### config.mk
export PLATFORM = asap7
export DESIGN_NAME = d_arb_merge
export DESIGN_NICKNAME = d
export VERILOG_FILES = /design/src/rtl/d_arb_pkg.sv /design/src/rtl/rr_arb2.sv /design/src/rtl/d_arb_merge.sv
export SDC_FILE = /design/constraint.sdc
export NUM_CORES = 1
export LEC_CHECK = 0
export BUFFER_PORTS_ARGS = -buffer_cell BUFx2_ASAP7_75t_R
export CAP_MARGIN = 0
export CELL_PAD_IN_SITES_DETAIL_PLACEMENT = 0
export CELL_PAD_IN_SITES_GLOBAL_PLACEMENT = 1
export CORE_UTILIZATION = 44
export CORNER = TC
export CTS_CLUSTER_DIAMETER = 20
export DETAILED_ROUTE_END_ITERATION = 8
export GPL_ROUTABILITY_DRIVEN = 0
export GPL_TIMING_DRIVEN = 0
export PLACE_DENSITY_LB_ADDON = 0.1
export SYNTH_ARGS = -nofsm -noshare
export SYNTH_HDL_FRONTEND = slang
export SYNTH_SLANG_ARGS = --single-unit
### constraint.sdc
# times in ps, capacitances in fF
create_clock -name clk_i -period 860 [get_ports clk_i]
set_clock_uncertainty 20 [all_clocks]
set_input_delay 129 -clock clk_i [delete_from_list [all_inputs] [get_ports clk_i]]
set_output_delay 129 -clock clk_i [all_outputs]
set_load 0.5 [all_outputs]
### src/rtl/d_arb_pkg.sv
// Shared types for the two-source arbitrating merge: output-entry state and source tag.
package d_arb_pkg;
  typedef enum logic {ST_EMPTY = 1'b0, ST_FULL = 1'b1} state_e;
  typedef enum logic {SRC_A = 1'b0, SRC_B = 1'b1} src_e;
endpackage

### src/rtl/rr_arb2.sv
// Two-requestor round-robin arbiter: combinational grant, remembers the last accepted source.
module rr_arb2
  import d_arb_pkg::*;
(
  input  logic       clk_i,
  input  logic       rst_i,
  input  logic       en,
  input  logic [1:0] req,
  output logic [1:0] gnt
);

  src_e last_grant;

  // A grant is an accept: the requester is valid by construction, so |gnt is the transfer strobe.
  always_comb begin
    gnt = 2'b00;
    if (en && !rst_i) begin
      if (req[0] && req[1]) gnt = (last_grant == SRC_A) ? 2'b10 : 2'b01;
      else                  gnt = req;
    end
  end

  always_ff @(posedge clk_i) begin
    if (rst_i)       last_grant <= SRC_B;
    else if (gnt[1]) last_grant <= SRC_B;
    else if (gnt[0]) last_grant <= SRC_A;
  end

endmodule

### src/rtl/d_arb_merge.sv
// Merges two valid/ready sources into one registered output entry with round-robin fairness.
module d_arb_merge
  import d_arb_pkg::*;
#(
  parameter int Width    = 8,
  parameter int CntWidth = 16
) (
  input  logic                clk_i,
  input  logic                rst_i,
  input  logic                a_valid_i,
  output logic                a_ready_o,
  input  logic [Width-1:0]    a_data_i,
  input  logic                b_valid_i,
  output logic                b_ready_o,
  input  logic [Width-1:0]    b_data_i,
  output logic                valid_o,
  input  logic                ready_i,
  output logic [Width-1:0]    value_o,
  output logic                sel_o,
  output logic [CntWidth-1:0] a_cnt_o,
  output logic [CntWidth-1:0] b_cnt_o
);

  state_e     state;
  logic       can_load;
  logic [1:0] gnt;

  // Entry can be refilled in the same cycle it drains, giving full throughput.
  assign can_load = (state == ST_EMPTY) || ready_i;

  rr_arb2 u_arb (
    .clk_i (clk_i),
    .rst_i (rst_i),
    .en    (can_load),
    .req   ({b_valid_i, a_valid_i}),
    .gnt   (gnt)
  );

  assign a_ready_o = gnt[0];
  assign b_ready_o = gnt[1];

  always_ff @(posedge clk_i) begin
    if (rst_i) begin
      state   <= ST_EMPTY;
      valid_o <= 1'b0;
      value_o <= '0;
      sel_o   <= SRC_A;
      a_cnt_o <= '0;
      b_cnt_o <= '0;
    end else begin
      if (|gnt) begin
        state   <= ST_FULL;
        valid_o <= 1'b1;
        value_o <= gnt[1] ? b_data_i : a_data_i;
        sel_o   <= gnt[1] ? SRC_B : SRC_A;
      end else if (state == ST_FULL && ready_i) begin
        state   <= ST_EMPTY;
        valid_o <= 1'b0;
      end
      if (gnt[0]) a_cnt_o <= a_cnt_o + 1'b1;
      if (gnt[1]) b_cnt_o <= b_cnt_o + 1'b1;
    end
  end

endmodule

==> impl_summary.txt, run 1 <==
----------------------------------------------------
[Logic synthesis]
  Largest cells by area after synthesis ... DFFHQNx1_ASAP7_75t_R (40%), XNOR2x2_ASAP7_75t_R (8.2%), INVx1_ASAP7_75t_R (6.6%), AND2x2_ASAP7_75t_R (5.3%), OR4x1_ASAP7_75t_R (3.9%)
  Mean instance size in the synthesized netlist ... 0.127 um^2
  Synth async-reset ratio ... 0%
  Gate count of the mapped netlist ... 246
  FF+latch count, synth ... 43
  Area fraction of the dominant cell type after synthesis ... 40.1%
  Yosys cell types ... 27
  Cell taking the most area after synthesis ... DFFHQNx1_ASAP7_75t_R
  Total standard cell area after synthesis ... 31.3 um^2
  Synth Flop Type ... DFFHQNx1_ASAP7_75t_R
  Warnings from Yosys ... 1
  Post-synthesis net count ... 267
  Sequential cell area fraction in the yosys report ... 40.1%

[CTS]
  Insertion delay of the later-clocked pin in the worst-skew pair ... about 56 ps
  CTS Hold Buffers Added ... 0
  Largest buffer count on any clock path ... 2
  CTS tree ... built
  Clock root cell ... BUFx2_ASAP7_75t_R
  Clock transition at the registers of the reported paths ... 41 ps
  Total clock buffers created by CTS ... 5
  Number of cells upsized or downsized after cts ... 0
  Number of buffers inserted by post-CTS setup repair ... 0
  Deepest level of the CTS H-tree ... 2
  Clock sink count ... 43

[Timing]
  Transition at the pin with the smallest max-transition slack ... 55.8 ps
  Worst hold slack after final layout ... 47.6 ps
  Finish-stage setup viols ... 0
  Setup total negative slack ... 0 ps
  Unrepaired setup endpoints after global routing ... false
  Final count of pins violating max slew ... 0
  Peak clock frequency supported by timing ... about 2300 MHz
  Crit share post-route ... 50.0%
  Final period demand of the worst path ... around 430 ps
  Worst slew margin ... about 83%
  Number of failing hold endpoints at the final stage ... 0

[Job]
  Number of maximum-capacitance violations ... 0

[Layout]
  Ant diodes ... 0
  Most common cell after layout, fill and taps aside ... BUFx2_ASAP7_75t_R
  Layout filler cell count ... 404
  Most frequent cells in the layout ... BUFx2_ASAP7_75t_R (79), INVx1_ASAP7_75t_R (47), DFFHQNx1_ASAP7_75t_R (43), AND2x2_ASAP7_75t_R (19), XNOR2x2_ASAP7_75t_R (16)
  Fraction of layout cells with a size suffix above 1 ... 43.5%
  Register area ... 12.5 um^2
  Post-Layout Inst Area ... between 30 and 40 um^2
  Area occupied by multi-input gates ... 15.6 um^2
  Growth of design area from synthesis to finish ... 22.7%
  Net count, final ... 337

[Setup path]
  Cell breakdown of the critical path ... BUFx3 -> INVx2 -> AND4x1 -> BUFx2 -> BUFx2
  Crit-path most repeated cell ... BUFx2_ASAP7_75t_R
  Data required time of the worst path ... approximately 710 ps
  Worst R2R Start ... b_cnt_o[3]
  Slowest cell on the critical path ... AND4x1_ASAP7_75t_R
  Critical path capture point type ... output pin
  Crit path arrival time ... 281 ps
  Crit Path Class ... in -> out
  Critical Path Max Stage Delay ... 43 ps
  Critical path buffer and inverter count ... 4
  R2R depth ... 6
  R2R setup slack ... 532 ps
  Family of cells with the greatest summed delay on the critical path ... buffers and inverters
  Kind of start point of the critical path ... input port
  Top fanout value on the critical path ... 10
  Worst R2R End ... b_cnt_o[13]

[Power and ir drop]
  Worst IR drop on VDD ... roughly 0.73 mV
  Power density normalized to cell area ... 2800 nW/um^2
  Static leakage ... between 0.03 and 0.04 uW

[Floorplan]
  Starting utilization of the core area ... between 40% and 50%
  Floorplan die height ... around 10 um
  Die boundary width ... 10.4 um
  Core outline area ... 67.8 um^2
  Site row count ... 30
  IO Count ... 65
  Total die area ... ~110 um^2

[Hold path]
  Hold path endpoint ... sel_o
  Startpoint of the tightest hold check path ... sel_o
  Class of the tightest hold or removal check ... reg -> reg
  Cell depth of the worst min-delay path ... 2

[Placement]
  Hpwl dp ... between 400 and 500 um
  DP Area ... 37.6 um^2
  Total of buffers placed on input and output ports ... 63

[GRT]
  Number of global-route vias before repair ... 2271
  Wire length of the first global-routing pass ... 1.00 mm
  GRT Util Overall ... 7.07%
  Total global routing overflow ... 0
  Pin count of the biggest net entering global routing ... 14

[Detailed routing]
  DRT Wirelength ... 607 um
  Via total after detailed routing ... about 2300
  DR pass1 iterations ... 2
  Average wire length per cell after detail routing ... 1.61 um
  Remaining routing DRC violations ... 0
  Average via count per standard cell ... 6.08
  Residual antenna-violating net count after detailed routing ... 0
  Number of DRC violations after detailed-routing iteration 0 ... 33

[Outcome]
  Outcome ... complete, no violations

----------------------------------------------------
where the power goes:
group / switching (uW) / internal, uW / total, uW
Combinational: 5.77 / 6.82 / 12.6
Clock: 19.6 / 13.4 / 33.0
Sequential: 1.22 / 60.6 / 61.8
cell usage after synthesis (6+ instances only):
cell                   n
DFFHQNx1_ASAP7_75t_R  43
INVx1_ASAP7_75t_R     47
AND2x2_ASAP7_75t_R    19
AND3x1_ASAP7_75t_R    13
OA211x2_ASAP7_75t_R    8
OR5x1_ASAP7_75t_R      6
NOR2x1_ASAP7_75t_R    13
BUFx2_ASAP7_75t_R     11
AOI21x1_ASAP7_75t_R    7
AO221x1_ASAP7_75t_R    8
XNOR2x2_ASAP7_75t_R   16
OA21x2_ASAP7_75t_R     6
OR4x1_ASAP7_75t_R     12
OR3x1_ASAP7_75t_R     11
flip-flops by register name (all words and copies together), names as in the netlist:
signal,count
a_cnt_o,16
b_cnt_o,16
value_o,8
sel_o,1
state,1
u_arb.last_grant,1
cell type report:
class / count / share of cell area [%]
clock buffers: 7 / 1.79
repair buffers: 63 / 12.0
clock inverters: 1 / 0.190
flip-flops and latches: 43 / 32.7
inverters: 48 / 5.51
multi-input cells: 142 / 40.6
well taps: 60 / 4.56
plain buffers: 13 / 2.70
cells by family (layout without fill, tap and decap cells):
family	count (synthesis)	after routing	synth area share, %
AO/OA/AOI/OAI	41	41	15.7
XOR/XNOR	16	16	8.21
buffers and inverters	61	132	10.1
flip-flops	43	43	40.1
AND/OR/NAND/NOR	85	85	25.9
worst register-to-register path: stages (launching register included):
cell	delay, ps
DFFHQNx1_ASAP7_75t_R	74
OR4x1_ASAP7_75t_R	53
OR5x1_ASAP7_75t_R	71
NOR3x2_ASAP7_75t_R	25
BUFx6f_ASAP7_75t_R	26
AND3x1_ASAP7_75t_R	27
OA21x2_ASAP7_75t_R	21
per-stage QoR:
stage | power, uW | utilization [%] | cells | worst slack [ps]
after floorplan | 72.9 | - | 246 | 469
after global placement | 77.3 | 55.5 | 369 | 427
after detailed placement | 77.3 | 55.5 | 369 | 428
after CTS | 108 | 56.6 | 377 | 428
after global routing | 110 | 56.6 | 377 | 422
final | 107 | 56.6 | 377 | 430
layer usage:
metal	vias up	GRT usage (%)	wire length [um]
M7	-	0	0
M6	0	0	0
M5	0	2.69	30
M4	36	2.37	41
M3	114	13.6	277
M2	1188	15.9	258
M1	956	-	-
how the worst max path moves through the flow:
stage	start	to	slack, ps	depth (start not counted)
final	rst_i	a_ready_o	430	5
after CTS	rst_i	a_ready_o	428	5
after floorplan	rst_i	a_ready_o	469	4
after detailed placement	rst_i	a_ready_o	428	5
after global routing	rst_i	a_ready_o	422	5
after global placement	rst_i	a_ready_o	427	5
(Power assumes the default switching activity.)
==> inputs of run 2 (changes only) <==
--- a/config.mk
+++ b/config.mk
@@ -9,7 +9,7 @@
 export CAP_MARGIN = 0
 export CELL_PAD_IN_SITES_DETAIL_PLACEMENT = 0
 export CELL_PAD_IN_SITES_GLOBAL_PLACEMENT = 1
-export CORE_UTILIZATION = 44
+export CORE_UTILIZATION = 37
 export CORNER = TC
 export CTS_CLUSTER_DIAMETER = 20
 export DETAILED_ROUTE_END_ITERATION = 8
==> constraint.sdc (replaced) <==
# times in ps, capacitances in fF
create_clock -name clk_i -period 355 [get_ports clk_i]
set_clock_uncertainty 20 [all_clocks]
set_input_delay 53.25 -clock clk_i [delete_from_list [all_inputs] [get_ports clk_i]]
set_output_delay 53.25 -clock clk_i [all_outputs]
set_load 0.5 [all_outputs]
==> run 2 against run 1 <==
Net effect: design area is 0.61% higher; core utilization fell by 9.1 points; sequential power increased by 140%; hold slack got worse by 43 ps; critical path type is now reg -> out; global-route usage down 0.77 points; clock power increased by 120%; count of clock-buffer cells in the layout rose by 1; worst setup slack lost 420 ps; register-to-register slack got worse by 500 ps.
==> impl_summary.txt, run 2 (synthesis results as in run 1) <==
----------------------------------------------------
[Timing]
  Finish-stage setup viols ... 0
  Unrepaired setup endpoints after global routing ... false
  Worst hold slack after final layout ... 4.19 ps
  Crit share post-route ... between 90% and 100%
  Transition at the pin with the smallest max-transition slack ... 55.9 ps
  Final period demand of the worst path ... 340 ps
  Setup total negative slack ... 0 ps
  Final count of pins violating max slew ... 0
  Peak clock frequency supported by timing ... ~2900 MHz
  Number of failing hold endpoints at the final stage ... 0
  Worst slew margin ... 82.5%

[Setup path]
  Data required time of the worst path ... 282 ps
  Kind of start point of the critical path ... register
  Crit Path Class ... reg -> out
  R2R depth ... 6
  Critical path capture point type ... output pin
  R2R setup slack ... 30 ps
  Worst R2R Start ... b_cnt_o[3]
  Crit-path most repeated cell ... BUFx2_ASAP7_75t_R
  Worst R2R End ... b_cnt_o[15]
  Cell breakdown of the critical path ... NAND2x1 -> AND4x1 -> BUFx2 -> BUFx2
  Slowest cell on the critical path ... DFFHQNx1_ASAP7_75t_R
  Top fanout value on the critical path ... 10
  Crit path arrival time ... between 200 and 300 ps
  Critical Path Max Stage Delay ... 78 ps

[Floorplan]
  Die boundary width ... 11.2 um
  IO Count ... 65
  Floorplan die height ... approximately 11 um
  Site row count ... 33
  Total die area ... ~130 um^2
  Starting utilization of the core area ... around 38%
  Core outline area ... 81.3 um^2

[Outcome]
  Outcome ... complete, no violations

[Detailed routing]
  Residual antenna-violating net count after detailed routing ... 0
  Average wire length per cell after detail routing ... 1.66 um
  Remaining routing DRC violations ... 0
  Via total after detailed routing ... 2296
  Average via count per standard cell ... between 5 and 6
  DR pass1 iterations ... 2
  DRT Wirelength ... 640 um
  Number of DRC violations after detailed-routing iteration 0 ... 47

[Hold path]
  Startpoint of the tightest hold check path ... b_data_i[0]
  Cell depth of the worst min-delay path ... 2
  Class of the tightest hold or removal check ... in -> reg
  Hold path endpoint ... value_o[0]

[Layout]
  Fraction of layout cells with a size suffix above 1 ... 43.9%
  Most frequent cells in the layout ... BUFx2_ASAP7_75t_R (82), INVx1_ASAP7_75t_R (47), DFFHQNx1_ASAP7_75t_R (43), AND2x2_ASAP7_75t_R (19), XNOR2x2_ASAP7_75t_R (16)
  Register area ... approximately 13 um^2
  Registers with the highest flip-flop counts ... a_cnt_o (16), b_cnt_o (16), value_o (8)
  Net count, final ... 339
  Most common cell after layout, fill and taps aside ... BUFx2_ASAP7_75t_R
  Post-Layout Inst Area ... 38.6 um^2
  Growth of design area from synthesis to finish ... 23.5%
  Area occupied by multi-input gates ... 15.6 um^2
  Layout filler cell count ... 473
  End-of-flow core utilization ... a little under half
  Ant diodes ... 0

[CTS]
  Number of cells upsized or downsized after cts ... 0
  Clock transition at the registers of the reported paths ... ~40 ps
  Total clock buffers created by CTS ... 5
  Deepest level of the CTS H-tree ... 2
  CTS Hold Buffers Added ... 1
  Clock root cell ... BUFx2_ASAP7_75t_R
  Clock sink count ... 43
  Insertion delay of the later-clocked pin in the worst-skew pair ... 55 ps
  CTS tree ... built
  Largest buffer count on any clock path ... 2
  Number of buffers inserted by post-CTS setup repair ... 0

[GRT]
  Total global routing overflow ... 0
  GRT Util Overall ... 6.30%
  Pin count of the biggest net entering global routing ... 13
  Number of global-route vias before repair ... 2243
  Wire length of the first global-routing pass ... 1.02 mm

[Job]
  Number of maximum-capacitance violations ... 0

[Power and ir drop]
  Static leakage ... ~0.036 uW
  Worst IR drop on VDD ... around 1.9 mV
  Power density normalized to cell area ... 6590 nW/um^2

[Placement]
  Total of buffers placed on input and output ports ... 63
  DP Area ... 37.8 um^2
  Hpwl dp ... 478 um

----------------------------------------------------
## run 2: cell types whose count changed in the layout (fill, tap and decap cells not counted)
| cell | before | now |
|---|---|---|
| BUFx2_ASAP7_75t_R | 79 | 82 |
| BUFx10_ASAP7_75t_R | 1 | 0 |
| BUFx4f_ASAP7_75t_R | 1 | 2 |
| INVx3_ASAP7_75t_R | 1 | 0 |
## run 2: how the worst max path moves through the flow
stage                   to              from  slack (ps)  depth (start not counted)
2_1_floorplan  b_cnt_o[13]        b_cnt_o[3]          50                          6
3_3_place_gp   b_cnt_o[15]        b_cnt_o[3]          33                          6
3_5_place_dp   b_cnt_o[15]        b_cnt_o[3]          34                          6
4_1_cts          a_ready_o  u_arb.last_grant          10                          4
5_1_grt          a_ready_o  u_arb.last_grant           3                          4
6_report         a_ready_o  u_arb.last_grant          15                          4
## run 2: power by group
group	switching [uW]	internal, uW	total [uW]
sequential	3.02	147	150
combinational	14.3	16.8	31.1
clock	45.8	27.3	73.1
total	63.1	191	254
## run 2: through the flow
step           instances  power [uW]  setup WS [ps]
2_1_floorplan        246         177           50.4
6_report             385         254           14.5
5_1_grt              385         261           2.83
4_1_cts              384         257           9.93
3_5_place_dp         375         188           33.6
3_3_place_gp         375         188           32.9
## run 2: area by class of cell
type	instances	share of cell area, %
flip-flops and latches	43	32.5
plain buffers	13	2.68
clock buffers	8	1.74
multi-input cells	142	40.3
inverters	48	5.48
repair buffers	65	12.3
well taps	66	4.99
## run 2: per-layer routing
layer	global-route usage, %	vias up	wire [um]
M1	-	960	-
M2	14.9	1207	282
M3	11.5	96	277
M4	2.53	33	54
M5	2.02	0	25
M6	0	0	0
M7	0	-	0
## run 2: worst max-delay path, delay by kind of cell (launching register included)
family | cells | cell delay, ps
buffers and inverters | 2 | 66
and+or+nand+nor | 2 | 68
DFF | 1 | 78
==> inputs of run 3 (changes only) <==
==> constraint.sdc (replaced) <==
# times in ps, capacitances in fF
create_clock -name clk_i -period 286 [get_ports clk_i]
set_clock_uncertainty 20 [all_clocks]
set_input_delay 42.9 -clock clk_i [delete_from_list [all_inputs] [get_ports clk_i]]
set_output_delay 42.9 -clock clk_i [all_outputs]
set_load 0.5 [all_outputs]
==> run 3 against run 2 <==
Net effect: the run now ends with setup timing unresolved; hold slack better by 6.8 ps; critical path type is now reg -> reg; critical path depth up 3; core utilization rose by 3.9 points; via count rose by 5.7%; first-iteration DRC count increased by 17%.
==> impl_summary.txt, run 3 (synthesis results as in run 1) <==
----------------------------------------------------
[Floorplan]
  Core outline area ... 81.3 um^2
  Site row count ... 33
  Starting utilization of the core area ... between 30% and 40%
  Total die area ... roughly 130 um^2
  Die boundary width ... 11.2 um
  IO Count ... 65
  Floorplan die height ... 11.2 um

[Timing]
  Number of failing hold endpoints at the final stage ... 0
  Final period demand of the worst path ... 307 ps
  Crit share post-route ... 107%
  Final setup margin ... -21.4 ps
  Unrepaired setup endpoints after global routing ... true
  Transition at the pin with the smallest max-transition slack ... 50.5 ps
  Worst slew margin ... between 80% and 90%
  Finish-stage setup viols ... 12
  Final count of pins violating max slew ... 0
  Peak clock frequency supported by timing ... 3250 MHz

[Power and ir drop]
  Static leakage ... between 0.04 and 0.05 uW
  Power density normalized to cell area ... 7850 nW/um^2
  Worst IR drop on VDD ... ~1.8 mV

[Detailed routing]
  DRT Wirelength ... around 670 um
  Average via count per standard cell ... approximately 5.8
  WL M3 ... 299 um
  DR pass1 iterations ... 3
  Via total after detailed routing ... 2426
  Sum of routed wire segments on M2 ... about 300 um
  Routed length on M4 ... approximately 53 um
  Average wire length per cell after detail routing ... about 1.6 um
  Top layer used by detailed routing ... M5
  Number of DRC violations after detailed-routing iteration 0 ... 55
  Remaining routing DRC violations ... 0
  Residual antenna-violating net count after detailed routing ... 0

[Layout]
  Registers with the highest flip-flop counts ... a_cnt_o (16), b_cnt_o (16), value_o (8)
  Ant diodes ... 0
  Fraction of layout cells with a size suffix above 1 ... 50.0%
  Net count, final ... 372
  Growth of design area from synthesis to finish ... 33.5%
  Layout filler cell count ... ~500
  Most common cell after layout, fill and taps aside ... BUFx2_ASAP7_75t_R
  Non-filler instance count after layout ... 418
  Most frequent cells in the layout ... BUFx2_ASAP7_75t_R (86), INVx1_ASAP7_75t_R (46), DFFHQNx1_ASAP7_75t_R (43), BUFx3_ASAP7_75t_R (28), AND2x2_ASAP7_75t_R (19)

[Placement]
  Total of buffers placed on input and output ports ... 63
  Placed cell count ... 375
  Hpwl dp ... 485 um
  Minimum setup slack after placement ... -34.7 ps

[Setup path]
  Crit path arrival time ... 331 ps
  Kind of start point of the critical path ... register
  Critical path capture point type ... register
  Worst Setup SP ... u_arb.last_grant
  Crit path capture ... a_cnt_o[12]
  R2R depth ... 7
  Top fanout value on the critical path ... 7
  Data required time of the worst path ... ~310 ps
  R2R setup slack ... -21 ps
  Worst R2R End ... a_cnt_o[12]
  Crit Path Class ... reg -> reg
  Worst R2R Start ... u_arb.last_grant

[Job]
  Number of maximum-capacitance violations ... 0

[Hold path]
  Class of the tightest hold or removal check ... in -> reg

[CTS]
  Largest buffer count on any clock path ... 2
  Total clock buffers created by CTS ... 5
  Insertion delay of the later-clocked pin in the worst-skew pair ... 55 ps
  CTS tree ... built
  Deepest level of the CTS H-tree ... 2
  Clock sink count ... 43
  Clock root cell ... BUFx2_ASAP7_75t_R
  Clock transition at the registers of the reported paths ... 39 ps

[GRT]
  Number of global-route vias before repair ... 2326
  Pin count of the biggest net entering global routing ... 13
  Wire length of the first global-routing pass ... 1.07 mm
  Total global routing overflow ... 0
  GRT Util Overall ... 6.63%

[Outcome]
  Violated checks ... setup timing
  Outcome ... complete, but fails checks

----------------------------------------------------
## run 3: stage by stage
step | hold WS [ps] | setup TNS (ps) | area [um^2] | total power (uW) | utilization [%]
final | 11.0 | -136 | 41.7 | 328 | 51.3
after global routing | 7.12 | -213 | 41.7 | 337 | 51.3
after CTS | 0.263 | -210 | 40.5 | 328 | 49.8
after detailed placement | 45.5 | -284 | 37.8 | 233 | 46.5
after global placement | 45.0 | -265 | 37.8 | 233 | 46.5
after floorplan | 41.0 | -57.8 | 31.3 | 219 | -
## run 3: how the worst min path moves through the flow
stage	start	endpoint	slack (ps)	depth (start not counted)
3_5_place_dp	rst_i	b_cnt_o[9]	45	2
2_1_floorplan	rst_i	b_cnt_o[12]	41	2
3_3_place_gp	rst_i	b_cnt_o[9]	45	2
6_report	b_data_i[0]	value_o[0]	11	3
4_1_cts	rst_i	b_cnt_o[12]	0.3	3
5_1_grt	b_data_i[0]	value_o[0]	7	3
## run 3: worst max-delay path, stage by stage, from the launching register on
cell and delay [ps]:
DFFHQNx1_ASAP7_75t_R 67, BUFx3_ASAP7_75t_R 25, AO211x2_ASAP7_75t_R 23, OR4x1_ASAP7_75t_R 46
BUFx6f_ASAP7_75t_R 28, OR4x1_ASAP7_75t_R 38, XNOR2x2_ASAP7_75t_R 30, AND2x2_ASAP7_75t_R 19
## run 3: power by group
| part | internal (uW) | total (uW) | switching [uW] | leakage (uW) |
|---|---|---|---|---|
| registers | 182 | 186 | 3.30 | 0.00947 |
| logic | 26.8 | 46.9 | 20.1 | 0.0320 |
| clock network | 39.3 | 95.3 | 56.0 | 0.000784 |
| total | 248 | 328 | 79.5 | 0.0422 |
## run 3: metal layers
| layer | track usage [%] | up-vias |
|---|---|---|
| M1 | - | 1026 |
| M2 | 16.1 | 1251 |
| M3 | 12.2 | 117 |
| M4 | 2.44 | 32 |
| M5 | 1.72 | 0 |
| M6 | 0 | 0 |
| M7 | 0 | - |
## run 3: final cells by class
| type | count | area [um^2] | share of cell area [%] |
|---|---|---|---|
| Multi-Input combinational cell | 142 | 15.6 | 37.5 |
| Sequential cell | 43 | 12.5 | 30.0 |
| Timing Repair Buffer | 98 | 7.60 | 18.2 |
| Inverter | 48 | 2.13 | 5.10 |
| Tap cell | 66 | 1.92 | 4.61 |
| Buffer | 13 | 1.20 | 2.86 |
| Clock buffer | 8 | 0.714 | 1.71 |
## run 3: timing repair
item / CTS / global route
gates resized for setup: 6 / 5
cloned: 0 / 1
hold buffers: 9 / 1
setup buffers: 13 / 11
hold endpoints to repair: 13 / 1
setup endpoints to repair: 26 / 24
pin swaps: 9 / 9
